`config.mk`:
```
export PLATFORM = asap7
export DESIGN_NAME = rotary_pulse_gen
export DESIGN_NICKNAME = d
export VERILOG_FILES = /design/src/rtl/rotary_pulse_gen.sv
export SDC_FILE = /design/constraint.sdc
export NUM_CORES = 1
export LEC_CHECK = 0
export ABC_AREA = 1
export ABC_CLOCK_PERIOD_IN_PS = 435
export BUFFER_PORTS_ARGS = -buffer_cell BUFx4_ASAP7_75t_R
export CAP_MARGIN = 20
export CORE_MARGIN = 0.75
export CORE_UTILIZATION = 35
export CORNER = WC
export DETAILED_ROUTE_END_ITERATION = 8
export PLACE_DENSITY_LB_ADDON = 0.3
export SYNTH_ARGS = -nofsm -noshare
export SYNTH_HDL_FRONTEND = slang
export SYNTH_SLANG_ARGS = --single-unit
```
`constraint.sdc`:
```
# times in ps, capacitances in fF
create_clock -name clk -period 435 [get_ports clk]
set_input_delay 65.25 -clock clk [delete_from_list [all_inputs] [get_ports clk]]
set_output_delay 65.25 -clock clk [all_outputs]
set_load 1 [all_outputs]
```
`src/rtl/rotary_pulse_gen.sv`:
```
// Rotary encoder front end: synchronizes and debounces the two quadrature
// channels and the push switch, then decodes full detents into one-cycle
// direction strobes plus a one-cycle press strobe.
//
// state | meaning
// ------+--------------------------------------------------
// IDLE  | resting detent, AB = 11
// CW1   | clockwise, first quarter seen (AB = 01)
// CW2   | clockwise, second quarter seen (AB = 00)
// CW3   | clockwise, third quarter seen (AB = 10)
// CCW1  | counter-clockwise, first quarter seen (AB = 10)
// CCW2  | counter-clockwise, second quarter seen (AB = 00)
// CCW3  | counter-clockwise, third quarter seen (AB = 01)
// ERR   | illegal jump seen, wait for AB = 11 before rearming

module rotary_pulse_gen #(
    parameter int DEB_CYCLES = 1200
) (
    input  logic clk,
    input  logic rst_n,
    input  logic key_a,
    input  logic key_b,
    input  logic key_ok,
    output logic L_pulse,
    output logic R_pulse,
    output logic ok_pulse
);

    localparam int CNT_W = $clog2(DEB_CYCLES);
    localparam logic [CNT_W-1:0] CNT_MAX = CNT_W'(DEB_CYCLES - 1);

    localparam logic [2:0] IDLE = 3'd0;
    localparam logic [2:0] CW1  = 3'd1;
    localparam logic [2:0] CW2  = 3'd2;
    localparam logic [2:0] CW3  = 3'd3;
    localparam logic [2:0] CCW1 = 3'd4;
    localparam logic [2:0] CCW2 = 3'd5;
    localparam logic [2:0] CCW3 = 3'd6;
    localparam logic [2:0] ERR  = 3'd7;

    // channel packing used throughout: [2] = A, [1] = B, [0] = OK
    logic [2:0]       raw;
    logic [2:0]       sync1_q;
    logic [2:0]       sync2_q;
    logic [2:0]       filt_q;
    logic [2:0]       filt_d;
    logic [CNT_W-1:0] cnt_q [3];
    logic [CNT_W-1:0] cnt_d [3];

    logic [2:0] state_q;
    logic [2:0] state_d;
    logic [1:0] ab;
    logic       r_pulse_q;
    logic       r_pulse_d;
    logic       l_pulse_q;
    logic       l_pulse_d;
    logic       ok_dly_q;
    logic       ok_pulse_q;

    assign raw = {key_a, key_b, key_ok};
    assign ab  = filt_q[2:1];

    // Two-flop synchronizers; reset to the idle-high level of every input.
    always_ff @(posedge clk or negedge rst_n) begin
        if (!rst_n) begin
            sync1_q <= 3'b111;
            sync2_q <= 3'b111;
        end else begin
            sync1_q <= raw;
            sync2_q <= sync1_q;
        end
    end

    // Debounce: count consecutive mismatching cycles, accept the new level
    // once DEB_CYCLES mismatches in a row have been seen.
    always_comb begin
        filt_d = filt_q;
        for (int i = 0; i < 3; i++) begin
            cnt_d[i] = '0;
            if (sync2_q[i] != filt_q[i]) begin
                if (cnt_q[i] == CNT_MAX) begin
                    filt_d[i] = sync2_q[i];
                end else begin
                    cnt_d[i] = cnt_q[i] + CNT_W'(1);
                end
            end
        end
    end

    // Debounce state registers.
    always_ff @(posedge clk or negedge rst_n) begin
        if (!rst_n) begin
            filt_q <= 3'b111;
            for (int i = 0; i < 3; i++) begin
                cnt_q[i] <= '0;
            end
        end else begin
            filt_q <= filt_d;
            for (int i = 0; i < 3; i++) begin
                cnt_q[i] <= cnt_d[i];
            end
        end
    end

    // Detent decoder: one quarter step forward or back is legal, anything
    // else parks in ERR until the encoder is back at rest.
    always_comb begin
        state_d   = state_q;
        r_pulse_d = 1'b0;
        l_pulse_d = 1'b0;
        case (state_q)
            IDLE: begin
                case (ab)
                    2'b01:   state_d = CW1;
                    2'b10:   state_d = CCW1;
                    2'b00:   state_d = ERR;
                    default: state_d = IDLE;
                endcase
            end
            CW1: begin
                case (ab)
                    2'b00:   state_d = CW2;
                    2'b11:   state_d = IDLE;
                    2'b10:   state_d = ERR;
                    default: state_d = CW1;
                endcase
            end
            CW2: begin
                case (ab)
                    2'b10:   state_d = CW3;
                    2'b01:   state_d = CW1;
                    2'b11:   state_d = ERR;
                    default: state_d = CW2;
                endcase
            end
            CW3: begin
                case (ab)
                    2'b11: begin
                        state_d   = IDLE;
                        r_pulse_d = 1'b1;
                    end
                    2'b00:   state_d = CW2;
                    2'b01:   state_d = ERR;
                    default: state_d = CW3;
                endcase
            end
            CCW1: begin
                case (ab)
                    2'b00:   state_d = CCW2;
                    2'b11:   state_d = IDLE;
                    2'b01:   state_d = ERR;
                    default: state_d = CCW1;
                endcase
            end
            CCW2: begin
                case (ab)
                    2'b01:   state_d = CCW3;
                    2'b10:   state_d = CCW1;
                    2'b11:   state_d = ERR;
                    default: state_d = CCW2;
                endcase
            end
            CCW3: begin
                case (ab)
                    2'b11: begin
                        state_d   = IDLE;
                        l_pulse_d = 1'b1;
                    end
                    2'b00:   state_d = CCW2;
                    2'b10:   state_d = ERR;
                    default: state_d = CCW3;
                endcase
            end
            ERR: begin
                if (ab == 2'b11) begin
                    state_d = IDLE;
                end
            end
            default: state_d = IDLE;
        endcase
    end

    // FSM state and registered direction strobes.
    always_ff @(posedge clk or negedge rst_n) begin
        if (!rst_n) begin
            state_q   <= IDLE;
            r_pulse_q <= 1'b0;
            l_pulse_q <= 1'b0;
        end else begin
            state_q   <= state_d;
            r_pulse_q <= r_pulse_d;
            l_pulse_q <= l_pulse_d;
        end
    end

    // Press strobe: falling edge of the filtered switch, one cycle later.
    always_ff @(posedge clk or negedge rst_n) begin
        if (!rst_n) begin
            ok_dly_q   <= 1'b1;
            ok_pulse_q <= 1'b0;
        end else begin
            ok_dly_q   <= filt_q[0];
            ok_pulse_q <= ok_dly_q & ~filt_q[0];
        end
    end

    assign R_pulse  = r_pulse_q;
    assign L_pulse  = l_pulse_q;
    assign ok_pulse = ok_pulse_q;

endmodule

```
==> results of run 1 <==
## metal layers
| metal | GRT usage, % | routed length (µm) | vias up |
|---|---|---|---|
| M7 | 0 | 0 | - |
| M6 | 0 | 0 | 0 |
| M5 | 1.12 | 8 | 0 |
| M4 | 1.41 | 21 | 11 |
| M3 | 9.87 | 269 | 44 |
| M2 | 11.2 | 221 | 1272 |
| M1 | - | - | 919 |
## sequential cells by signal (all words and copies together), names as in the netlist
| name | count |
|---|---|
| cnt_q | 33 |
| filt_q | 3 |
| state_q | 3 |
| sync1_q | 3 |
| sync2_q | 3 |
| L_pulse | 1 |
| R_pulse | 1 |
| ok_dly_q | 1 |
| ok_pulse | 1 |
## worst register-to-register path, stage by stage, from the launching register on
cell and delay [ps]:
DFFASRHQNx1 156, XOR2x2 87, INVx1 33, AO21x1 47, NOR2x2 16
## cell type report
cell class              count  share of cell area (%)
flip-flops and latches     49                    41.2
multi-input cells         170                    40.4
well taps                  76                    4.92
tie cells                  49                    4.76
inverters                  44                    4.40
repair buffers             14                    2.72
clock buffers               6                    1.26
clock inverters             2                   0.324
## Yosys cell counts, drive strengths merged, types with 2 or more instances
| library cell | instances |
|---|---|
| AO21 | 7 |
| OR4 | 2 |
| AND2 | 6 |
| OR3 | 5 |
| NOR3 | 5 |
| NAND3 | 5 |
| OAI21 | 12 |
| BUF | 4 |
| AOI22 | 2 |
| INV | 44 |
| AOI21 | 10 |
| NOR2 | 41 |
| AND4 | 3 |
| XOR2 | 9 |
| NAND2 | 39 |
| OR2 | 2 |
| AND3 | 17 |
| DFFASRHQN | 49 |
## path summary, 6_finish.rpt
path,from,end,slack [ps],depth (start not counted)
worst max register to register,filt_q[1],cnt_q[20],75,4
min in group clk,key_b,sync1_q[1],29,3
worst max-delay path,filt_q[1],cnt_q[20],75,4
max in group asynchronous,rst_n,sync1_q[2],301,2
worst min-delay path,rst_n,cnt_q[20],21,2
worst min register to register,sync1_q[2],sync2_q[2],59,1
## power groups by stage
stage | registers, mW | clock network (mW) | logic, mW
after floorplan | 0.0703 | 0 | 0.00783
after global routing | 0.0686 | 0.0572 | 0.0131
after global placement | 0.0705 | 0 | 0.0112
after detailed placement | 0.0705 | 0 | 0.0113
final | 0.0683 | 0.0525 | 0.0120
after CTS | 0.0684 | 0.0545 | 0.0117
## cells by family after synthesis
| logic type | synth area share (%) |
|---|---|
| flip-flops | 47.3 |
| AO/OA/AOI/OAI | 10.8 |
| buffers and inverters | 6.17 |
| AND/OR/NAND/NOR | 31.9 |
| XOR/XNOR | 3.68 |
| other | 0.111 |
## metrics by stage
step           instance area, µm²  total power, mW  hold WS, ps  worst slack [ps]  cells
3_5_place_dp                 43.8           0.0818         68.8              83.5    395
3_3_place_gp                 43.8           0.0817         67.7              87.1    395
4_1_cts                      44.8            0.135        0.314              74.8    407
6_report                     45.1            0.133         21.0              74.9    410
2_1_floorplan                41.3           0.0781         22.4               112    316
5_1_grt                      45.1            0.139         19.9              61.5    410
==> metrics.cfg, run 1 <==
[outcome]
status = finished, final reports clean

[timing]
rsz0062_at_grt = false
period_needed_ps = 360
fin_skew_ps = 10.1
min_period_over_period_pct = 82.8
slew_headroom_pct = 39.1
timing.fmax_ghz = 2.78
final-setup-viol-count = 0
maxSlewViolCount = 0
hold_viol = 0
tns_ps = 0
tightest_slew_ps = 195

[worst_setup_path]
cp_slowest_cell = DFFASRHQNx1
crit_path_end_kind = register
max_stage_delay_ps = 156
crit_path_max_fanout = 8
cp.buffers_inverters = 1
critPathTopFamily = flip-flops
crit_path_start_kind = register
worstPathRequired_ps = 497
cp.arrival_ps = 422
crit_type = reg2reg
path_cells = XOR2x2, INVx1, AO21x1, NOR2x2

[floorplan]
ios = 8
core-area_um2 = 108
fp.dieH_um = 12.1
num_rows = 38
die_x_um = 12.1
initial_utilization_pct = 36.3
die-area_um2 = 146

[power]
p_seq_share_pct = 51.4
power_leakage_nw = 405
pwr-share-comb_pct = 9.1
p_sw_share_pct = 33.2
p_int_uw = 88.4
clockPowerShare_pct = 39.5
p_per_area_nw_per_um2 = 2950
vdd_ir_drop_max_v = 0.00128
p_sw_uw = 44.0

[synthesis]
ys_warn_count = 1
synth_cell_types = 31
synth_area_leaders = DFFASRHQNx1, NAND2x1, NOR2x1, INVx1, AND3x1
synthFlopType = DFFASRHQNx1
postSynthAreaPerCell_um2 = 0.146
synth_cells = 268
ys_ff_latch = 49
async_reset_ff_share_pct = 100
yosys.area.top_type = DFFASRHQNx1
yosysSeqAreaShare_pct = 47.3
synth.top_cell.area_share_pct = 47.3
syn_area_um2 = 39.2

[finish]
register_area_um2 = 18.6
layout_common_cells = DFFASRHQNx1, TIEHIx1, INVx1
utilization_pct = 41.7
fillers = 538
final_nets = 338
insertedDiodeCount = 0
syn2layout_area_growth_pct = 14.8
multi_input_area_um2 = 18.2
drive_above_1_share_pct = 17.7

[clocking]
cts-buffers-inserted = 5
cts-root-buf = BUFx2
insertion_delay_ps = 86
cts_resized = 0
cts_setup_buffers = 0
cts_htree_levels = 2
cts_tree = done
clock-sinks = 49
holdBufCountCts = 4
clockBufferDepth = 2
path_clk_slew_ps = 72

[route]
drc = 0
drtIter0Drc = 35
wl_per_cell_um = 1.27
routed_via_density = 5.48
drt_pass1_iterations = 2
wl_um = 521
antenna_left = 0
vias = 2246

[placement]
routabilityCongestion = 0.497
hpwl_um = 382
portBuffers = 7

[hold_path]
hold_class = in2async

[global_route]
grt_max_degree = 50
grt_pass1_vias = 2228
overflow = 0
grt_pass1_wl_um = 964
grt_util_all_layers_pct = 4.83

[run]
maxCapViolCount = 0

Power figures use the tool's default switching activity.
==> run 2: changes to the inputs <==
--- a/config.mk
+++ b/config.mk
@@ -5,8 +5,8 @@
 export SDC_FILE = /design/constraint.sdc
 export NUM_CORES = 1
 export LEC_CHECK = 0
-export ABC_AREA = 1
-export ABC_CLOCK_PERIOD_IN_PS = 435
+export ABC_AREA = 0
+export ABC_CLOCK_PERIOD_IN_PS = 340
 export BUFFER_PORTS_ARGS = -buffer_cell BUFx4_ASAP7_75t_R
 export CAP_MARGIN = 20
 export CORE_MARGIN = 0.75
==> constraint.sdc (replaced) <==
# times in ps, capacitances in fF
create_clock -name clk -period 340 [get_ports clk]
set_input_delay 51 -clock clk [delete_from_list [all_inputs] [get_ports clk]]
set_output_delay 51 -clock clk [all_outputs]
set_load 1 [all_outputs]
==> metrics.cfg, run 2 <==
[worst_setup_path]
crit_path_end_kind = register
path_cells = OR5x1, OR4x2, XOR2x2, AND2x2
critPathTopFamily = simple AND/OR/NAND/NOR gates
cp.buffers_inverters = 0  ; -1
cp_slowest_cell = DFFASRHQNx1
cp.arrival_ps = 441  ; +19 ps
max_stage_delay_ps = 107  ; -49 ps
r2r-start = cnt_q[27]
setup.worst_path.start = cnt_q[27]
crit_path_start_kind = register
crit_path_max_fanout = 4  ; -4
worstPathRequired_ps = 403  ; -94 ps
crit_type = reg2reg

[synthesis]
syn_area_um2 = 33.9  ; -14%
synthFlopType = DFFASRHQNx1
synthTopCellsByCount = DFFASRHQNx1, AND3x1, NAND2x1
synth_comb_area_leader = simple AND/OR/NAND/NOR gates
postSynthAreaPerCell_um2 = 0.164  ; +12%
synth_area_leaders = DFFASRHQNx1, XOR2x2, AND3x1, NAND2x1, OAI21x1
synthAdderAreaFrac_pct = 0  ; unchanged
synth-simple-area-share_pct = 24.4  ; -7.6 points
synth_cell_types = 28  ; -9.7%
ys_warn_count = 1  ; unchanged
synthXorXnorAreaFrac_pct = 6.16  ; +2.5 points
async_reset_ff_share_pct = 100  ; unchanged
post-synth-top-count-cell = DFFASRHQNx1
yosys.area.top_type = DFFASRHQNx1
ys_ff_latch = 49  ; unchanged
yosysSeqAreaShare_pct = 54.9  ; +7.5 points
synth.top_cell.area_share_pct = 54.9  ; +7.5 points
synth_cells = 207  ; -23%
synth-compound-area-share_pct = 10.2  ; -0.52 points

[placement]
routabilityCongestion = 0.525  ; +5.6%
portBuffers = 7  ; unchanged
hpwl_um = 359  ; -6.1%
post_dp_cell_area_um2 = 41.1  ; -6.4%

[timing]
maxSlewViolCount = 0  ; unchanged
hold_viol = 0  ; unchanged
hold_ws_ps = 17.9  ; -3.12 ps
final-setup-viol-count = 17  ; +17
min_period_over_period_pct = 111  ; +29 points
timing.fmax_ghz = 2.64  ; -4.9%
tightest_slew_ps = 157  ; -38.2 ps
tns_ps = -310  ; -310 ps
rsz0062_at_grt = true
fin_ws_ps = -38.4  ; -113 ps
period_needed_ps = 378  ; +18.4 ps
fin_skew_ps = 11.3  ; +1.14 ps
slew_headroom_pct = 51.0  ; +12 points

[power]
total_power_uw = 168  ; +27%
p_per_area_nw_per_um2 = 3880  ; +32%
power_leakage_nw = 458  ; +13%
vdd_ir_drop_max_v = 0.00175  ; +37%

[floorplan]
num_rows = 36  ; -5.3%
fp.dieH_um = 11.3  ; -6.2%
die-area_um2 = 128  ; -12%
core-area_um2 = 95.5  ; -12%
die_x_um = 11.3  ; -6.2%
initial_utilization_pct = 35.4  ; -0.89 points
ios = 8  ; unchanged

[global_route]
grt_max_degree = 41  ; -18%
grt_pass1_wl_um = 885  ; -8.2%
grt_util_all_layers_pct = 5.31  ; +0.48 points
overflow = 0  ; unchanged
grt_pass1_vias = 2056  ; -7.7%

[finish]
final_nets = 324  ; -4.1%
syn2layout_area_growth_pct = 28.0
utilization_pct = 45.4  ; +3.7 points
top_register = cnt_q
layout_commonest_cell = BUFx2
drive_above_1_share_pct = 37.2  ; +20 points
insertedDiodeCount = 0  ; unchanged
largest_register_ffs = 33  ; unchanged
layout_common_cells = BUFx2, DFFASRHQNx1, TIEHIx1
design_area_um2 = 43.3  ; -3.8%

[route]
drt_pass1_iterations = 2  ; unchanged
drtIter0Drc = 50  ; +43%
wl_um = 506  ; -2.9%
top_layer = M5
vias = 2264  ; +0.80%
wl_per_cell_um = 1.29  ; +1.6%
antenna_left = 0  ; unchanged
m2_length_um = 208  ; -5.9%
m4_length_um = 32  ; +52%
drc = 0  ; unchanged
routed_via_density = 5.78  ; +5.4%
routed-wl-m3_um = 258  ; -4.1%

[hold_path]
hold_class = in2reg
min_from = key_b

[outcome]
status = complete, but fails checks
violations = setup timing

[clocking]
clock-sinks = 49  ; unchanged
cts-buffers-inserted = 5  ; unchanged
clockBufferDepth = 2  ; unchanged
cts_tree = done
insertion_delay_ps = 86  ; about the same
path_clk_slew_ps = 72  ; about the same
cts_htree_levels = 2  ; unchanged
cts-root-buf = BUFx2

[run]
maxCapViolCount = 0  ; unchanged

-- run 2: changes by cell type after synthesis, moves of 6 or more --
cell / before / now
NOR2x1: 33 / 4
INVx1: 40 / 16
NAND2x1: 35 / 18
AOI21x1: 10 / 2
BUFx2: 0 / 8
NOR2x2: 8 / 0
AND2x2: 6 / 13
OA21x2: 1 / 7
OR3x1: 5 / 11
OR4x1: 1 / 7
-- run 2: final timing paths --
| kind | slack, ps | to | cells after the start |
|---|---|---|---|
| max in group asynchronous | 180 | R_pulse | 4 |
| min reg2reg | 55 | sync2_q[2] | 1 |
| max reg2reg | -38 | cnt_q[32] | 4 |
| min in group asynchronous | 23 | cnt_q[30] | 3 |
| max | -38 | cnt_q[32] | 4 |
| min | 18 | sync1_q[1] | 3 |
-- run 2: power by group --
group          internal (mW)  switching, mW
registers             0.0847        0.00145
logic                0.00887         0.0113
clock network         0.0161         0.0452
-- run 2: what timing repair did --
action / in CTS / in global routing
resized for setup: 6 / 4
endpoints found under the hold margin: 33 / 7
endpoints found under the setup margin: 17 / 20
setup buffers: 6 / 6
hold buffers: 7 / 1
pin swaps: 10 / 8
-- run 2: logic make-up (layout without fill, tap and decap cells) --
logic type | count (synthesis) | after routing
xor+xnor | 13 | 13
other cells | 1 | 49
flops | 49 | 49
compound gates | 30 | 30
buf+inv | 25 | 90
simple gates | 89 | 89
-- run 2: metrics by stage --
step,instances,worst slack [ps]
2_1_floorplan,255,-85.3
3_3_place_gp,365,-28.1
3_5_place_dp,365,-31.7
4_1_cts,386,-36.8
5_1_grt,392,-47.4
6_report,392,-38.4
-- run 2: final cells by class --
cell class                      instances  area (µm²)
Clock buffer                            5       0.365
Inverter                               16       0.700
Clock inverter                          3       0.262
Timing Repair Buffer                   66        5.34
Multi-Input combinational cell        132        13.9
Tap cell                               72        2.10
Tie cell                               49        2.14
Fill cell                             482        52.2
Sequential cell                        49        18.6
-- run 2: per-layer routing --
layer  global-route usage, %  vias to the layer above
M7                         0                        -
M6                         0                        0
M5                      1.20                        0
M4                      1.51                        9
M3                      10.7                       92
M2                      12.5                     1289
M1                         -                      874
-- run 2: worst min-delay path, cell delays in order --
cell	delay (ps)
BUFx2	23
BUFx4	37
BUFx2	28
==> run 3: changes to the inputs <==
--- a/config.mk
+++ b/config.mk
@@ -9,6 +9,9 @@
 export ABC_CLOCK_PERIOD_IN_PS = 340
 export BUFFER_PORTS_ARGS = -buffer_cell BUFx4_ASAP7_75t_R
 export CAP_MARGIN = 20
+export CELL_PAD_IN_SITES_DETAIL_PLACEMENT = 1
+export CELL_PAD_IN_SITES_GLOBAL_PLACEMENT = 1
+export CORE_ASPECT_RATIO = 1.1
 export CORE_MARGIN = 0.75
 export CORE_UTILIZATION = 35
 export CORNER = WC
==> constraint.sdc (replaced) <==
# times in ps, capacitances in fF
create_clock -name clk -period 340 [get_ports clk]
set_input_delay 51 -clock clk [delete_from_list [all_inputs] [get_ports clk]]
set_output_delay 51 -clock clk [all_outputs]
set_load 2 [all_outputs]
==> metrics.cfg, run 3 (synthesized netlist as in run 2, its figures left out) <==
[global_route]
grt-busiest-layer = M3
grt_pass1_vias = 2266  ; +10%
m3_usage_pct = 13.3  ; +2.6 points
grt_util_all_layers_pct = 5.79  ; +0.49 points
grt_max_degree = 42  ; +2.4%
grt_use_m2_pct = 11.9  ; -0.62 points
grtUsagem4_pct = 0.983  ; -0.53 points
grt_pass1_wl_um = 977  ; +10%
overflow = 0  ; unchanged

[clocking]
cts-buffers-inserted = 5  ; unchanged
clockBufferDepth = 2  ; unchanged
cts_tree = done
path_clk_slew_ps = 79  ; +7 ps
insertion_delay_ps = 89  ; +3 ps
cts-root-buf = BUFx2
clock-sinks = 49  ; unchanged
cts_htree_levels = 2  ; unchanged

[route]
drc = 0  ; unchanged
drt_pass1_iterations = 2  ; unchanged
vias = 2193  ; -3.1%
antenna_left = 0  ; unchanged
wl_per_cell_um = 1.43  ; +11%
routed_via_density = 5.57  ; -3.6%
drtIter0Drc = 65  ; +30%
wl_um = 563  ; +11%

[finish]
register_area_um2 = 18.6  ; unchanged
insertedDiodeCount = 0  ; unchanged
largest_register_ffs = 33  ; unchanged
multi_input_area_um2 = 13.8  ; -0.42%
drive_above_1_share_pct = 37.2  ; unchanged
layout_common_cells = BUFx2, DFFASRHQNx1, TIEHIx1
top_register = cnt_q
design_area_um2 = 43.5  ; +0.37%
final_nets = 324  ; unchanged
layout_commonest_cell = BUFx2
fillers = 612  ; +27%
syn2layout_area_growth_pct = 28.5
fin_cells = 394  ; +0.51%

[worst_setup_path]
worstPathRequired_ps = 407  ; +4 ps
crit_path_max_fanout = 4  ; unchanged
crit_path_end_kind = register
reg2reg_depth = 4  ; unchanged
r2r_slack_ps = -33  ; +6 ps
crit_type = reg2reg
cp.arrival_ps = 440  ; -2 ps
crit_path_start_kind = register

[placement]
routabilityCongestion = 0.522  ; -0.61%
portBuffers = 7  ; unchanged
post-place-cells = 369  ; +1.1%
post_dp_cell_area_um2 = 41.3  ; +0.53%
hpwl_um = 387  ; +7.8%

[power]
pwr-share-comb_pct = 11.7  ; -0.5 points
vdd_ir_drop_max_v = 0.00191  ; +9.2%
p_sw_share_pct = 33.2  ; -1.3 points
power_leakage_nw = 460  ; +0.44%
p_seq_share_pct = 48.5  ; -2.8 points
p_per_area_nw_per_um2 = 4090  ; +5.5%
clockPowerShare_pct = 39.9  ; +3.4 points
total_power_uw = 178  ; +5.9%
p_sw_uw = 59.0  ; +2.0%
p_int_uw = 119  ; +8.0%

[timing]
fin_ws_ps = -32.9  ; +5.59 ps
min_period_over_period_pct = 110  ; -1.6 points
slew_headroom_pct = 50.8  ; -0.20 points
fin_skew_ps = 12.5  ; +1.17 ps
timing.fmax_ghz = 2.68  ; +1.5%
period_needed_ps = 373  ; -5.59 ps
rsz0062_at_grt = true
maxSlewViolCount = 0  ; unchanged
final-setup-viol-count = 16  ; -1
hold_ws_ps = 2.05  ; -15.9 ps
tightest_slew_ps = 157  ; +0.630 ps
tns_ps = -303  ; +7.15 ps
hold_viol = 0  ; unchanged

[outcome]
status = complete, but fails checks
violations = setup timing

[floorplan]
initial_utilization_pct = 36.3  ; +0.84 points
core-area_um2 = 93.3  ; -2.3%
ios = 8  ; unchanged
fp.dieH_um = 11.8  ; +4.2%
die-area_um2 = 129  ; about the same
num_rows = 37  ; +2.8%
die_x_um = 10.9  ; -4.0%

[run]
maxCapViolCount = 0  ; unchanged

[hold_path]
hold_class = in2async

==> run 3: cell types whose count changed in the layout (fill, tap and decap cells not counted), sizes merged <==
cell,delta
INV,-1
BUF,+1
==> run 3: cell type report <==
| class | count | share of cell area (%) |
|---|---|---|
| clock buffers | 6 | 1.31 |
| clock inverters | 2 | 0.469 |
| tie cells | 49 | 4.93 |
| repair buffers | 66 | 12.3 |
| multi-input cells | 132 | 31.7 |
| inverters | 16 | 1.61 |
| flip-flops and latches | 49 | 42.7 |
| well taps | 74 | 4.96 |
==> run 3: repair_timing <==
action	4_1_cts	5_1_grt
endpoints found under the hold margin	33	0
setup buffers	7	5
resized for setup	5	2
hold buffers	7	0
endpoints found under the setup margin	15	24
pin swaps	8	8
==> run 3: final timing paths <==
kind	from	end
worst max-delay path	cnt_q[22]	cnt_q[32]
max in group asynchronous	rst_n	cnt_q[11]
worst min-delay path	rst_n	cnt_q[13]
worst max register to register	cnt_q[22]	cnt_q[32]
min in group clk	key_a	sync1_q[2]
worst min register to register	sync1_q[1]	sync2_q[1]
==> run 3: through the flow <==
step,setup slack [ps],util (%)
after floorplan,-85.3,-
after global placement,-29.0,44.2
after detailed placement,-31.6,44.2
after CTS,-33.7,46.2
after global routing,-39.3,46.6
final,-32.9,46.6
==> run 3: power by group through the flow <==
stage / clock network (mW) / registers [mW] / logic, mW
floorplan: 0 / 0.0906 / 0.00994
global placement: 0 / 0.0890 / 0.0189
detailed placement: 0 / 0.0891 / 0.0192
CTS: 0.0727 / 0.0863 / 0.0206
global route: 0.0767 / 0.0865 / 0.0221
finish: 0.0710 / 0.0863 / 0.0208
==> run 3: worst max-delay path, stage by stage, from the launching register on <==
cell,delay (ps)
DFFASRHQNx1,107
OR5x1,90
OR4x2,78
XOR2x2,51
AND2x2,28
==> run 3: routing by layer <==
| metal | part of all wire [%] | up-vias | wire [µm] |
|---|---|---|---|
| M1 | - | 874 | - |
| M2 | 40 | 1266 | 223 |
| M3 | 55 | 44 | 310 |
| M4 | 3.6 | 9 | 20 |
| M5 | 1.6 | 0 | 9 |
| M6 | 0 | 0 | 0 |
| M7 | 0 | - | 0 |
